## src/rtl/ram_stream_pkg.sv

```systemverilog
// Shared types and sizing for the RAM read-side streamer.
// Holds the sequencer state encoding and the output buffer geometry.
package ram_stream_pkg;

    typedef enum logic [1:0] {
        IDLE  = 2'd0,
        RUN   = 2'd1,
        DRAIN = 2'd2
    } state_t;

    localparam int BUF_DEPTH = 2;
    localparam int BUF_PTR_W = $clog2(BUF_DEPTH);
    localparam int BUF_CW    = $clog2(BUF_DEPTH + 1);

    // Length field is one bit wider than the address so a full-memory transfer fits.
    function automatic int calc_lw(input int awo);
        return awo + 1;
    endfunction

endpackage

```

## src/rtl/rd_skid_fifo.sv

```systemverilog
// Two-entry synchronous FIFO carrying a data word plus a last sideband bit.
// Head entry is presented combinationally; simultaneous push and pop is allowed.
module rd_skid_fifo
    import ram_stream_pkg::*;
#(
    parameter int DW = 16
) (
    input  logic              clk,
    input  logic              rst_n,
    input  logic              push,
    input  logic [DW-1:0]     push_data,
    input  logic              push_last,
    input  logic              pop,
    output logic [DW-1:0]     head_data,
    output logic              head_last,
    output logic              head_valid,
    output logic [BUF_CW-1:0] count
);

    logic [DW-1:0]        data_mem [BUF_DEPTH];
    logic                 last_mem [BUF_DEPTH];
    logic [BUF_PTR_W-1:0] wr_ptr;
    logic [BUF_PTR_W-1:0] rd_ptr;

    always_ff @(posedge clk or negedge rst_n) begin
        if (!rst_n) begin
            for (int i = 0; i < BUF_DEPTH; i++) begin
                data_mem[i] <= '0;
                last_mem[i] <= 1'b0;
            end
            wr_ptr <= '0;
            rd_ptr <= '0;
            count  <= '0;
        end else begin
            if (push) begin
                data_mem[wr_ptr] <= push_data;
                last_mem[wr_ptr] <= push_last;
                wr_ptr           <= wr_ptr + BUF_PTR_W'(1);
            end
            if (pop) begin
                rd_ptr <= rd_ptr + BUF_PTR_W'(1);
            end
            case ({push, pop})
                2'b10:   count <= count + BUF_CW'(1);
                2'b01:   count <= count - BUF_CW'(1);
                default: count <= count;
            endcase
        end
    end

    assign head_data  = data_mem[rd_ptr];
    assign head_last  = last_mem[rd_ptr];
    assign head_valid = (count != '0);

endmodule

```

## src/rtl/ram_rd_streamer.sv

```systemverilog
// Walks a contiguous RAM read range on command and streams the words out as
// valid/ready with a last marker, hiding the RAM's one-cycle read latency.
module ram_rd_streamer
    import ram_stream_pkg::*;
#(
    parameter int DWO = 16,
    parameter int AWO = 6,
    parameter int LW  = calc_lw(AWO)
) (
    input  logic           clk,
    input  logic           rst_n,
    input  logic           start,
    input  logic [AWO-1:0] start_addr,
    input  logic [LW-1:0]  start_len,
    output logic           busy,
    output logic           done,
    output logic [AWO-1:0] rd_addr,
    input  logic [DWO-1:0] rd_data,
    output logic [DWO-1:0] m_data,
    output logic           m_valid,
    input  logic           m_ready,
    output logic           m_last
);

    localparam int OW = BUF_CW + 1;

    state_t            state;
    state_t            state_next;
    logic [LW-1:0]     issue_cnt;
    logic              inflight;
    logic              inflight_last;
    logic [BUF_CW-1:0] buf_count;
    logic [DWO-1:0]    buf_data;
    logic              buf_last;
    logic              buf_valid;
    logic [OW-1:0]     occupancy;
    logic              pop;
    logic              accept;
    logic              zero_cmd;
    logic              issue;
    logic              final_issue;
    logic              last_hs;

    // Occupancy after this edge counts the word already in flight, so two slots never overflow.
    always_comb begin
        pop         = buf_valid & m_ready;
        accept      = (state == IDLE) && start && (start_len != '0);
        zero_cmd    = (state == IDLE) && start && (start_len == '0);
        occupancy   = {1'b0, buf_count} + OW'(inflight) - OW'(pop);
        issue       = (state == RUN) && (occupancy < OW'(BUF_DEPTH));
        final_issue = issue && (issue_cnt == LW'(1));
        last_hs     = pop && buf_last;
    end

    always_ff @(posedge clk or negedge rst_n) begin
        if (!rst_n) begin
            state <= IDLE;
        end else begin
            state <= state_next;
        end
    end

    always_comb begin
        state_next = state;
        case (state)
            IDLE:    if (accept)      state_next = RUN;
            RUN:     if (final_issue) state_next = DRAIN;
            DRAIN:   if (last_hs)     state_next = IDLE;
            default:                  state_next = IDLE;
        endcase
    end

    // The address loaded on start is the first read; each later issue advances it.
    always_ff @(posedge clk or negedge rst_n) begin
        if (!rst_n) begin
            rd_addr       <= '0;
            issue_cnt     <= '0;
            inflight      <= 1'b0;
            inflight_last <= 1'b0;
            done          <= 1'b0;
        end else begin
            if (accept) begin
                rd_addr   <= start_addr;
                issue_cnt <= start_len;
            end else if (issue) begin
                rd_addr   <= rd_addr + AWO'(1);
                issue_cnt <= issue_cnt - LW'(1);
            end
            inflight      <= issue;
            inflight_last <= final_issue;
            done          <= zero_cmd || ((state == DRAIN) && last_hs);
        end
    end

    rd_skid_fifo #(
        .DW (DWO)
    ) u_fifo (
        .clk        (clk),
        .rst_n      (rst_n),
        .push       (inflight),
        .push_data  (rd_data),
        .push_last  (inflight_last),
        .pop        (pop),
        .head_data  (buf_data),
        .head_last  (buf_last),
        .head_valid (buf_valid),
        .count      (buf_count)
    );

    always_comb begin
        busy    = (state != IDLE);
        m_valid = buf_valid;
        m_data  = buf_data;
        m_last  = buf_valid & buf_last;
    end

endmodule

```

## config.mk

```make
export PLATFORM = asap7
export DESIGN_NAME = ram_rd_streamer
export DESIGN_NICKNAME = d
export VERILOG_FILES = /design/src/rtl/ram_stream_pkg.sv /design/src/rtl/rd_skid_fifo.sv /design/src/rtl/ram_rd_streamer.sv
export SDC_FILE = /design/constraint.sdc
export NUM_CORES = 1
export LEC_CHECK = 0
export BUFFER_PORTS_ARGS = -buffer_cell BUFx2_ASAP7_75t_R
export CAP_MARGIN = 30
export CORE_MARGIN = 1.2
export CORE_UTILIZATION = 45
export CORNER = BC
export DETAILED_ROUTE_END_ITERATION = 7
export GPL_TIMING_DRIVEN = 0
export PLACE_DENSITY = 0.68
export SLEW_MARGIN = 25
export SYNTH_ARGS = -nofsm -noshare
export SYNTH_HDL_FRONTEND = slang
export SYNTH_SLANG_ARGS = --single-unit
export TNS_END_PERCENT = 30
```

## constraint.sdc

```tcl
# times in ps, capacitances in fF
create_clock -name clk -period 535 [get_ports clk]
set_input_delay 53.5 -clock clk [delete_from_list [all_inputs] [get_ports clk]]
set_output_delay 53.5 -clock clk [all_outputs]
set_load 5 [all_outputs]
```

=== Yosys cells after proc, flatten, opt, wreduce, memory -nomap -nowiden ===
Index checks and enable logic that the tools add are counted.

* Add/sub/neg operators: 8
* Multipliers: 0
* Div/mod/pow operators: 0
* $lt $le $gt $ge: 4
* Equality and inequality tests: 8
* Shift-type cells: 0
* Multiplexer cells: 21
* Bitwise gates (word level): 4
* Reduce and logical (&&, ||, !) cells: 17

{| class="wikitable"
|+ Operators by type and width
! cell !! number
|-
| 16-bit two-way mux || 4
|-
| 32-bit bitwise mux || 1
|-
| 16-bit demux with 1-bit select || 1
|-
| 7-bit two-way mux || 2
|-
| 6-bit two-way mux || 2
|-
| 1-bit logical AND || 8
|-
| 2-bit nonzero test || 4
|-
| 7-bit by 1-bit equality test with 1-bit output, second input constant || 1
|-
| 7-bit zero test || 1
|-
| 7-bit nonzero test || 1
|-
| 7-bit by 1-bit subtractor with 7-bit output, second input constant || 1
|-
| 6-bit by 1-bit adder with 6-bit output, second input constant || 1
|-
| 2-bit two-way mux || 3
|-
| 2-bit != test, second input constant || 3
|-
| 2-bit one-hot mux with 3 select lines || 1
|-
| 2-bit by 1-bit equality test with 1-bit output, second input constant || 2
|-
| 2-bit equality test, second input constant || 2
|-
| 2-bit >= comparator, second input constant || 2
|-
| 1-bit two-way mux || 4
|-
| 1-bit NOT with 2-bit output || 2
|-
| 2-bit one-hot mux with 2 select lines || 1
|-
| 2-bit by 1-bit adder with 3-bit output || 1
|-
| 3-bit by 2-bit less-than comparator with 1-bit output, second input constant || 1
|-
| 3-bit AND reduction || 1
|-
| 10 further kinds || 12
|}

* Register bits after elaboration: 56
* Bits in latches: 0
* Memory bits (writable): 0
* ROM bits: 0
* Input port bits: 33
* Output and inout port bits: 26
* Memories: 0

=== Depth between registers and ports, before layout ===
* Depth after elaboration: 8
* Depth in mapped cells: 7
* Depth with buffers taken out: 5

=== Hierarchy ===
Synthesis repeated with hierarchy kept, for this count alone.

* Cells, all modules: 309
* Area total of the unflattened synthesis: 44.134 µm²

{| class="wikitable"
|+ Modules (own cells, without submodules)
! module !! times used !! cells each !! area an instance (µm²) !! sequential area each (µm²)
|-
| rd_skid_fifo || 1 || 187 || 27.804 || 14.405
|-
| ram_rd_streamer || 1 || 122 || 16.330 || 6.823
|}

=== Least setup slack after synthesis ===
No wires, ideal clock.

* Path type: input port to flip-flop
* Start point: input port m_ready
* End point: register state[1]
* Library setup time: 14.6 ps
* Arrival: 177.8 ps
* Slack: 342.6 ps
* Stages: 7
* Cell sequence: BUFx6f > OR2x2 > AO22x2 > AND2x4 > BUFx12f > AND4x2 > OR2x6

* Cells in the longest elaborated chain, start to end: 7
* Elaborated cells between the ends (all ways): 9
* Classes of those cells: add/sub (1); order compare (1); eq/ne (2); bitwise (1); reduce/logical (4)

{| class="wikitable"
|+ Ends and longest elaborated chain
! what !! line !! RTL
|-
| start, declared || ram_rd_streamer.sv:21 || <nowiki>input logic m_ready,</nowiki>
|-
| 1-bit bitwise AND || ram_rd_streamer.sv:46 || <nowiki>pop = buf_valid & m_ready;</nowiki>
|-
| 3-bit by 1-bit subtractor with 3-bit output || ram_rd_streamer.sv:49 || <nowiki>occupancy = {1'b0, buf_count} + OW'(inflight) - OW'(pop);</nowiki>
|-
| 3-bit by 2-bit less-than comparator with 1-bit output || ram_rd_streamer.sv:50 || <nowiki>issue = (state == RUN) && (occupancy < OW'(BUF_DEPTH));</nowiki>
|-
| 1-bit logical AND || ram_rd_streamer.sv:50 ||
|-
| 1-bit logical AND || ram_rd_streamer.sv:51 || <nowiki>final_issue = issue && (issue_cnt == LW'(1));</nowiki>
|-
| named net final_issue || ram_rd_streamer.sv:41 || <nowiki>logic final_issue;</nowiki>
|-
| 2-bit != test (no source line) || n/a ||
|-
| 3-bit AND reduction (no source line) || n/a ||
|-
| end signal, assigned || ram_rd_streamer.sv:59 || <nowiki>state <= state_next;</nowiki>
|-
| end, declared || ram_rd_streamer.sv:27 || <nowiki>state_t state;</nowiki>
|}

The timed path passes the listed nets, and every way through them passes these cells.
A chain may end at the register's enable or synchronous reset.

=== Worst setup path in the final report ===
* Start point: register u_fifo.rd_ptr
* End point: output port m_data[7]

* Cells in the longest elaborated chain, start to end: 4

{| class="wikitable"
|+ Ends and longest elaborated chain
! what !! line !! RTL
|-
| start, declared || rd_skid_fifo.sv:23 || <nowiki>logic [BUF_PTR_W-1:0] rd_ptr;</nowiki>
|-
| start signal, assigned || rd_skid_fifo.sv:41 || <nowiki>rd_ptr <= rd_ptr + BUF_PTR_W'(1);</nowiki>
|-
| 1-bit NOT with 2-bit output (implied by the code) || rd_skid_fifo.sv:51 || <nowiki>assign head_data = data_mem[rd_ptr];</nowiki>
|-
| 16-bit two-way mux (implied by the code) (3 in a row) || rd_skid_fifo.sv:51 ||
|-
| end, declared || ram_rd_streamer.sv:19 || <nowiki>output logic [DWO-1:0] m_data,</nowiki>
|}

No other way between the ends. The select of a mux whose other input is x is not followed.

==> results summary <==
The static leakage power is 23.7 nW. The residual antenna-violating net count after detailed routing came out at 0. In this design, the critical path's most frequently occurring cell is BUFx2_ASAP7_75t_R. After synthesis the cells add up to 42.9 um^2. The data arrival time of the critical path came out at 195 ps. The worst slew slack as a fraction of its limit is 42.4%.

The filler cells instantiated in the layout total 531. The mean area per synthesized cell is 0.143 um^2. The later-pin clock latency in the skew report came out at approximately 44 ps.

The gate count of the mapped netlist came out at 300. STA classifies the critical path endpoint as a primary output. The DRC violations left came out at 0. The port buffer count is 57.

The register bit total from synthesis is 56. The maximum clock rate is about 4000 MHz. The footprint of the flip-flops and latches is between 20 and 25 um^2. Traced cell by cell, the critical path runs through BUFx2 -> BUFx2 -> NAND2x1 -> OA21x2 -> BUFx2. After clock tree synthesis, the flow added hold-fix buffers numbering 0. STA classifies the critical path startpoint as a flop.

Counting I/O delays and the setup requirement, the final critical path takes around 250 ps. The weighted congestion reported at the end of routability-driven placement is 0.554. After synthesis, the cell types taking the most area are DFFASRHQNx1_ASAP7_75t_R, AO21x1_ASAP7_75t_R, NOR2x1_ASAP7_75t_R, NAND2x1_ASAP7_75t_R, OA21x2_ASAP7_75t_R. The core utilization of the finished layout is 57.2%. The number of warnings reported in the yosys synthesis log came out at 1.

The count of vias placed by the detailed router came out at around 3,100. The die is 12.2 um tall. The final hold slack came out at between 15 and 20 ps. The total clock sinks is 56. The clock-pin slew of the registers on the worst-case setup and hold paths is 41 ps. The number of setup violations in the final report is 0. The final worst-path cycle share is a little under half.

The largest fanout of any net on the critical path came out at 10. The worst ir drop on vdd is 4.63 mV. The final-report hold violation count came out at 0. The critical path is of the reg2out type. The final standard cell count with taps included and fillers excluded came out at roughly 500. Setup repair after global routing left no endpoint under its margin. The slowest stage of the critical path belongs to the cell DFFASRHQNx1_ASAP7_75t_R. The number of max-slew violations in the final report was 0. The placed cell count is 482. The proportion of layout cells with a drive suffix above 1 is 31.2%. The biggest area contributor in the post-synthesis netlist is DFFASRHQNx1_ASAP7_75t_R. The max-cap violation count is 0. The buffer depth of the longest clock path came out at 2. The CTS tree is built. The post-detailed-route via-to-cell ratio is 6.30. Leaving out fill and tap cells, the most frequent cell in the layout is BUFx2_ASAP7_75t_R. Together, buffers and inverters on the worst path number 3. The final-layout setup total negative slack is 0 ps. Counting the buffers created by CTS gives 5. The HPWL after detailed placement is around 600 um. The global route total overflow is 0. The post-CTS setup repair buffer count is 0. The overall global routing resource usage is 6.99%. The number of primary I/O pins is between 50 and 60. The part of the Yosys area used for sequential elements is 49.5%.

In this run the cell area measured after placement is about 51 um^2. The pre-antenna-repair detailed-routing pass consisted of 4 iterations. Dividing total power by cell area gives a power density of 19,800 nW/um^2. The synthesis-to-layout area growth came out at 21.8%. Between clock sinks in the finished design, the worst skew comes to 4.31 ps. The maximum number of pins on one net before global-route repair is 57. The cell family with the largest share of critical-path delay is buffers and inverters. The total die area is 148 um^2. After detailed routing, the average wire length per cell comes to 1.72 um. At the pin with the least slew margin, the transition time is 184 ps. In the layout the commonest cells are BUFx2_ASAP7_75t_R, DFFASRHQNx1_ASAP7_75t_R, TIEHIx1_ASAP7_75t_R. The antenna diode count is 0. The class of the most critical hold timing path is in2reg. The post-cts gate resize count is 0. The H-tree depth reported by CTS came out at 2.

The finished cells cover 52.2 um^2. The detailed router's first-iteration violation count is 48. The worst endpoint required time came out at a little under 500 ps. The via count of the first global-routing pass is 3,018. The first-pass GRT wire length is 1380 um. The die outline width is 12.2 um. The floorplan has 35 rows. The share of the synthesized area in the top cell type is 49.5%. The starting utilization of the core area came out at 46.9%.

The run finished with clean final reports. The final layout contains routed wiring with a total length of 844 um. The final net count came out at around 450.

On the worst path, the slowest cell contributes a delay of about 44 ps. The distinct cell type count after synthesis came out at 34. The multi-input gate area in the final layout came out at 18.2 um^2. The root buffer cell chosen for the clock tree is BUFx2_ASAP7_75t_R.

The standard cell core area is roughly 91 um^2.
## layout make-up
| cell class | instances | area share (%) |
|---|---|---|
| Sequential cell | 56 | 40.6 |
| Multi-Input combinational cell | 186 | 34.7 |
| Timing Repair Buffer | 57 | 7.95 |
| Tie cell | 56 | 4.69 |
| Tap cell | 70 | 3.91 |
| Buffer | 19 | 3.43 |
| Inverter | 38 | 3.18 |
| Clock buffer | 6 | 1.14 |
| Clock inverter | 2 | 0.307 |
## cells by family (layout without fill, tap and decap cells)
| family | count (synthesis) | after routing | share of synthesized area [%] |
|---|---|---|---|
| AOI/OAI and AO/OA | 89 | 89 | 21.0 |
| xor gates and xnor gates | 5 | 5 | 1.87 |
| buffers and inverters | 57 | 122 | 8.06 |
| DFF | 56 | 56 | 49.5 |
| other | 1 | 56 | 0.102 |
| and+or+nand+nor | 92 | 92 | 19.4 |
## flip-flops by register name, summed over array words and instances (netlist names), 2 cells and up
signal	flops
u_fifo.count	2
u_fifo.data_mem	32
state	2
issue_cnt	7
rd_addr	6
u_fifo.last_mem	2
## layer usage
layer	global-route usage (%)	wire, um	vias up
M1	-	-	1166
M2	15.8	325	1690
M3	14.1	404	183
M4	1.87	71	48
M5	2.51	42	0
M6	0	0	0
M7	0	0	-
## Yosys cell counts (all sizes together)
cell and number:
DFFASRHQN 56, AO21 49, INV 38, NOR2 34, NAND2 27, OA21 21, BUF 19, AND3 8
AND2 7, OR2 5, AND4 4, AO221 4, AO32 4, OR3 4, XNOR2 4, OAI21 3
AO222 2, AO22 2, OA211 2, OR4 2, AND5 1, AOI211 1, AOI21 1, TIEHI 1
XOR2 1
## worst reg2reg max path, stage by stage (launching register included)
cell and delay (ps):
DFFASRHQNx1_ASAP7_75t_R 62, OR2x2_ASAP7_75t_R 24, AO22x2_ASAP7_75t_R 22, AND2x4_ASAP7_75t_R 19
BUFx12f_ASAP7_75t_R 14, AND4x2_ASAP7_75t_R 31, OR2x6_ASAP7_75t_R 18
## per-stage QoR
step	setup slack, ps	power (mW)
floorplan	343	0.849
global placement	331	0.956
detailed placement	331	0.962
CTS	285	1.04
global route	278	1.07
finish	286	1.04
## final timing paths
path                                       end  cells past startpoint  slack, ps             from
hold / removal              u_fifo.data_mem[3]                      2         16       rd_data[3]
setup reg to reg                      state[1]                      6        334  u_fifo.count[0]
min in group asynchronous   u_fifo.data_mem[3]                      1         43            rst_n
setup / recovery                     m_data[7]                      5        286    u_fifo.rd_ptr
max in group asynchronous  u_fifo.data_mem[23]                      1        457            rst_n
hold reg to reg             u_fifo.last_mem[1]                      2         48    inflight_last
## where the power goes
part           switching (mW)  total, mW  internal [mW]
logic                   0.328      0.630          0.302
clock network          0.0511     0.0793         0.0282
registers              0.0638      0.326          0.262
No activity file was read; power rests on OpenSTA's default activity.
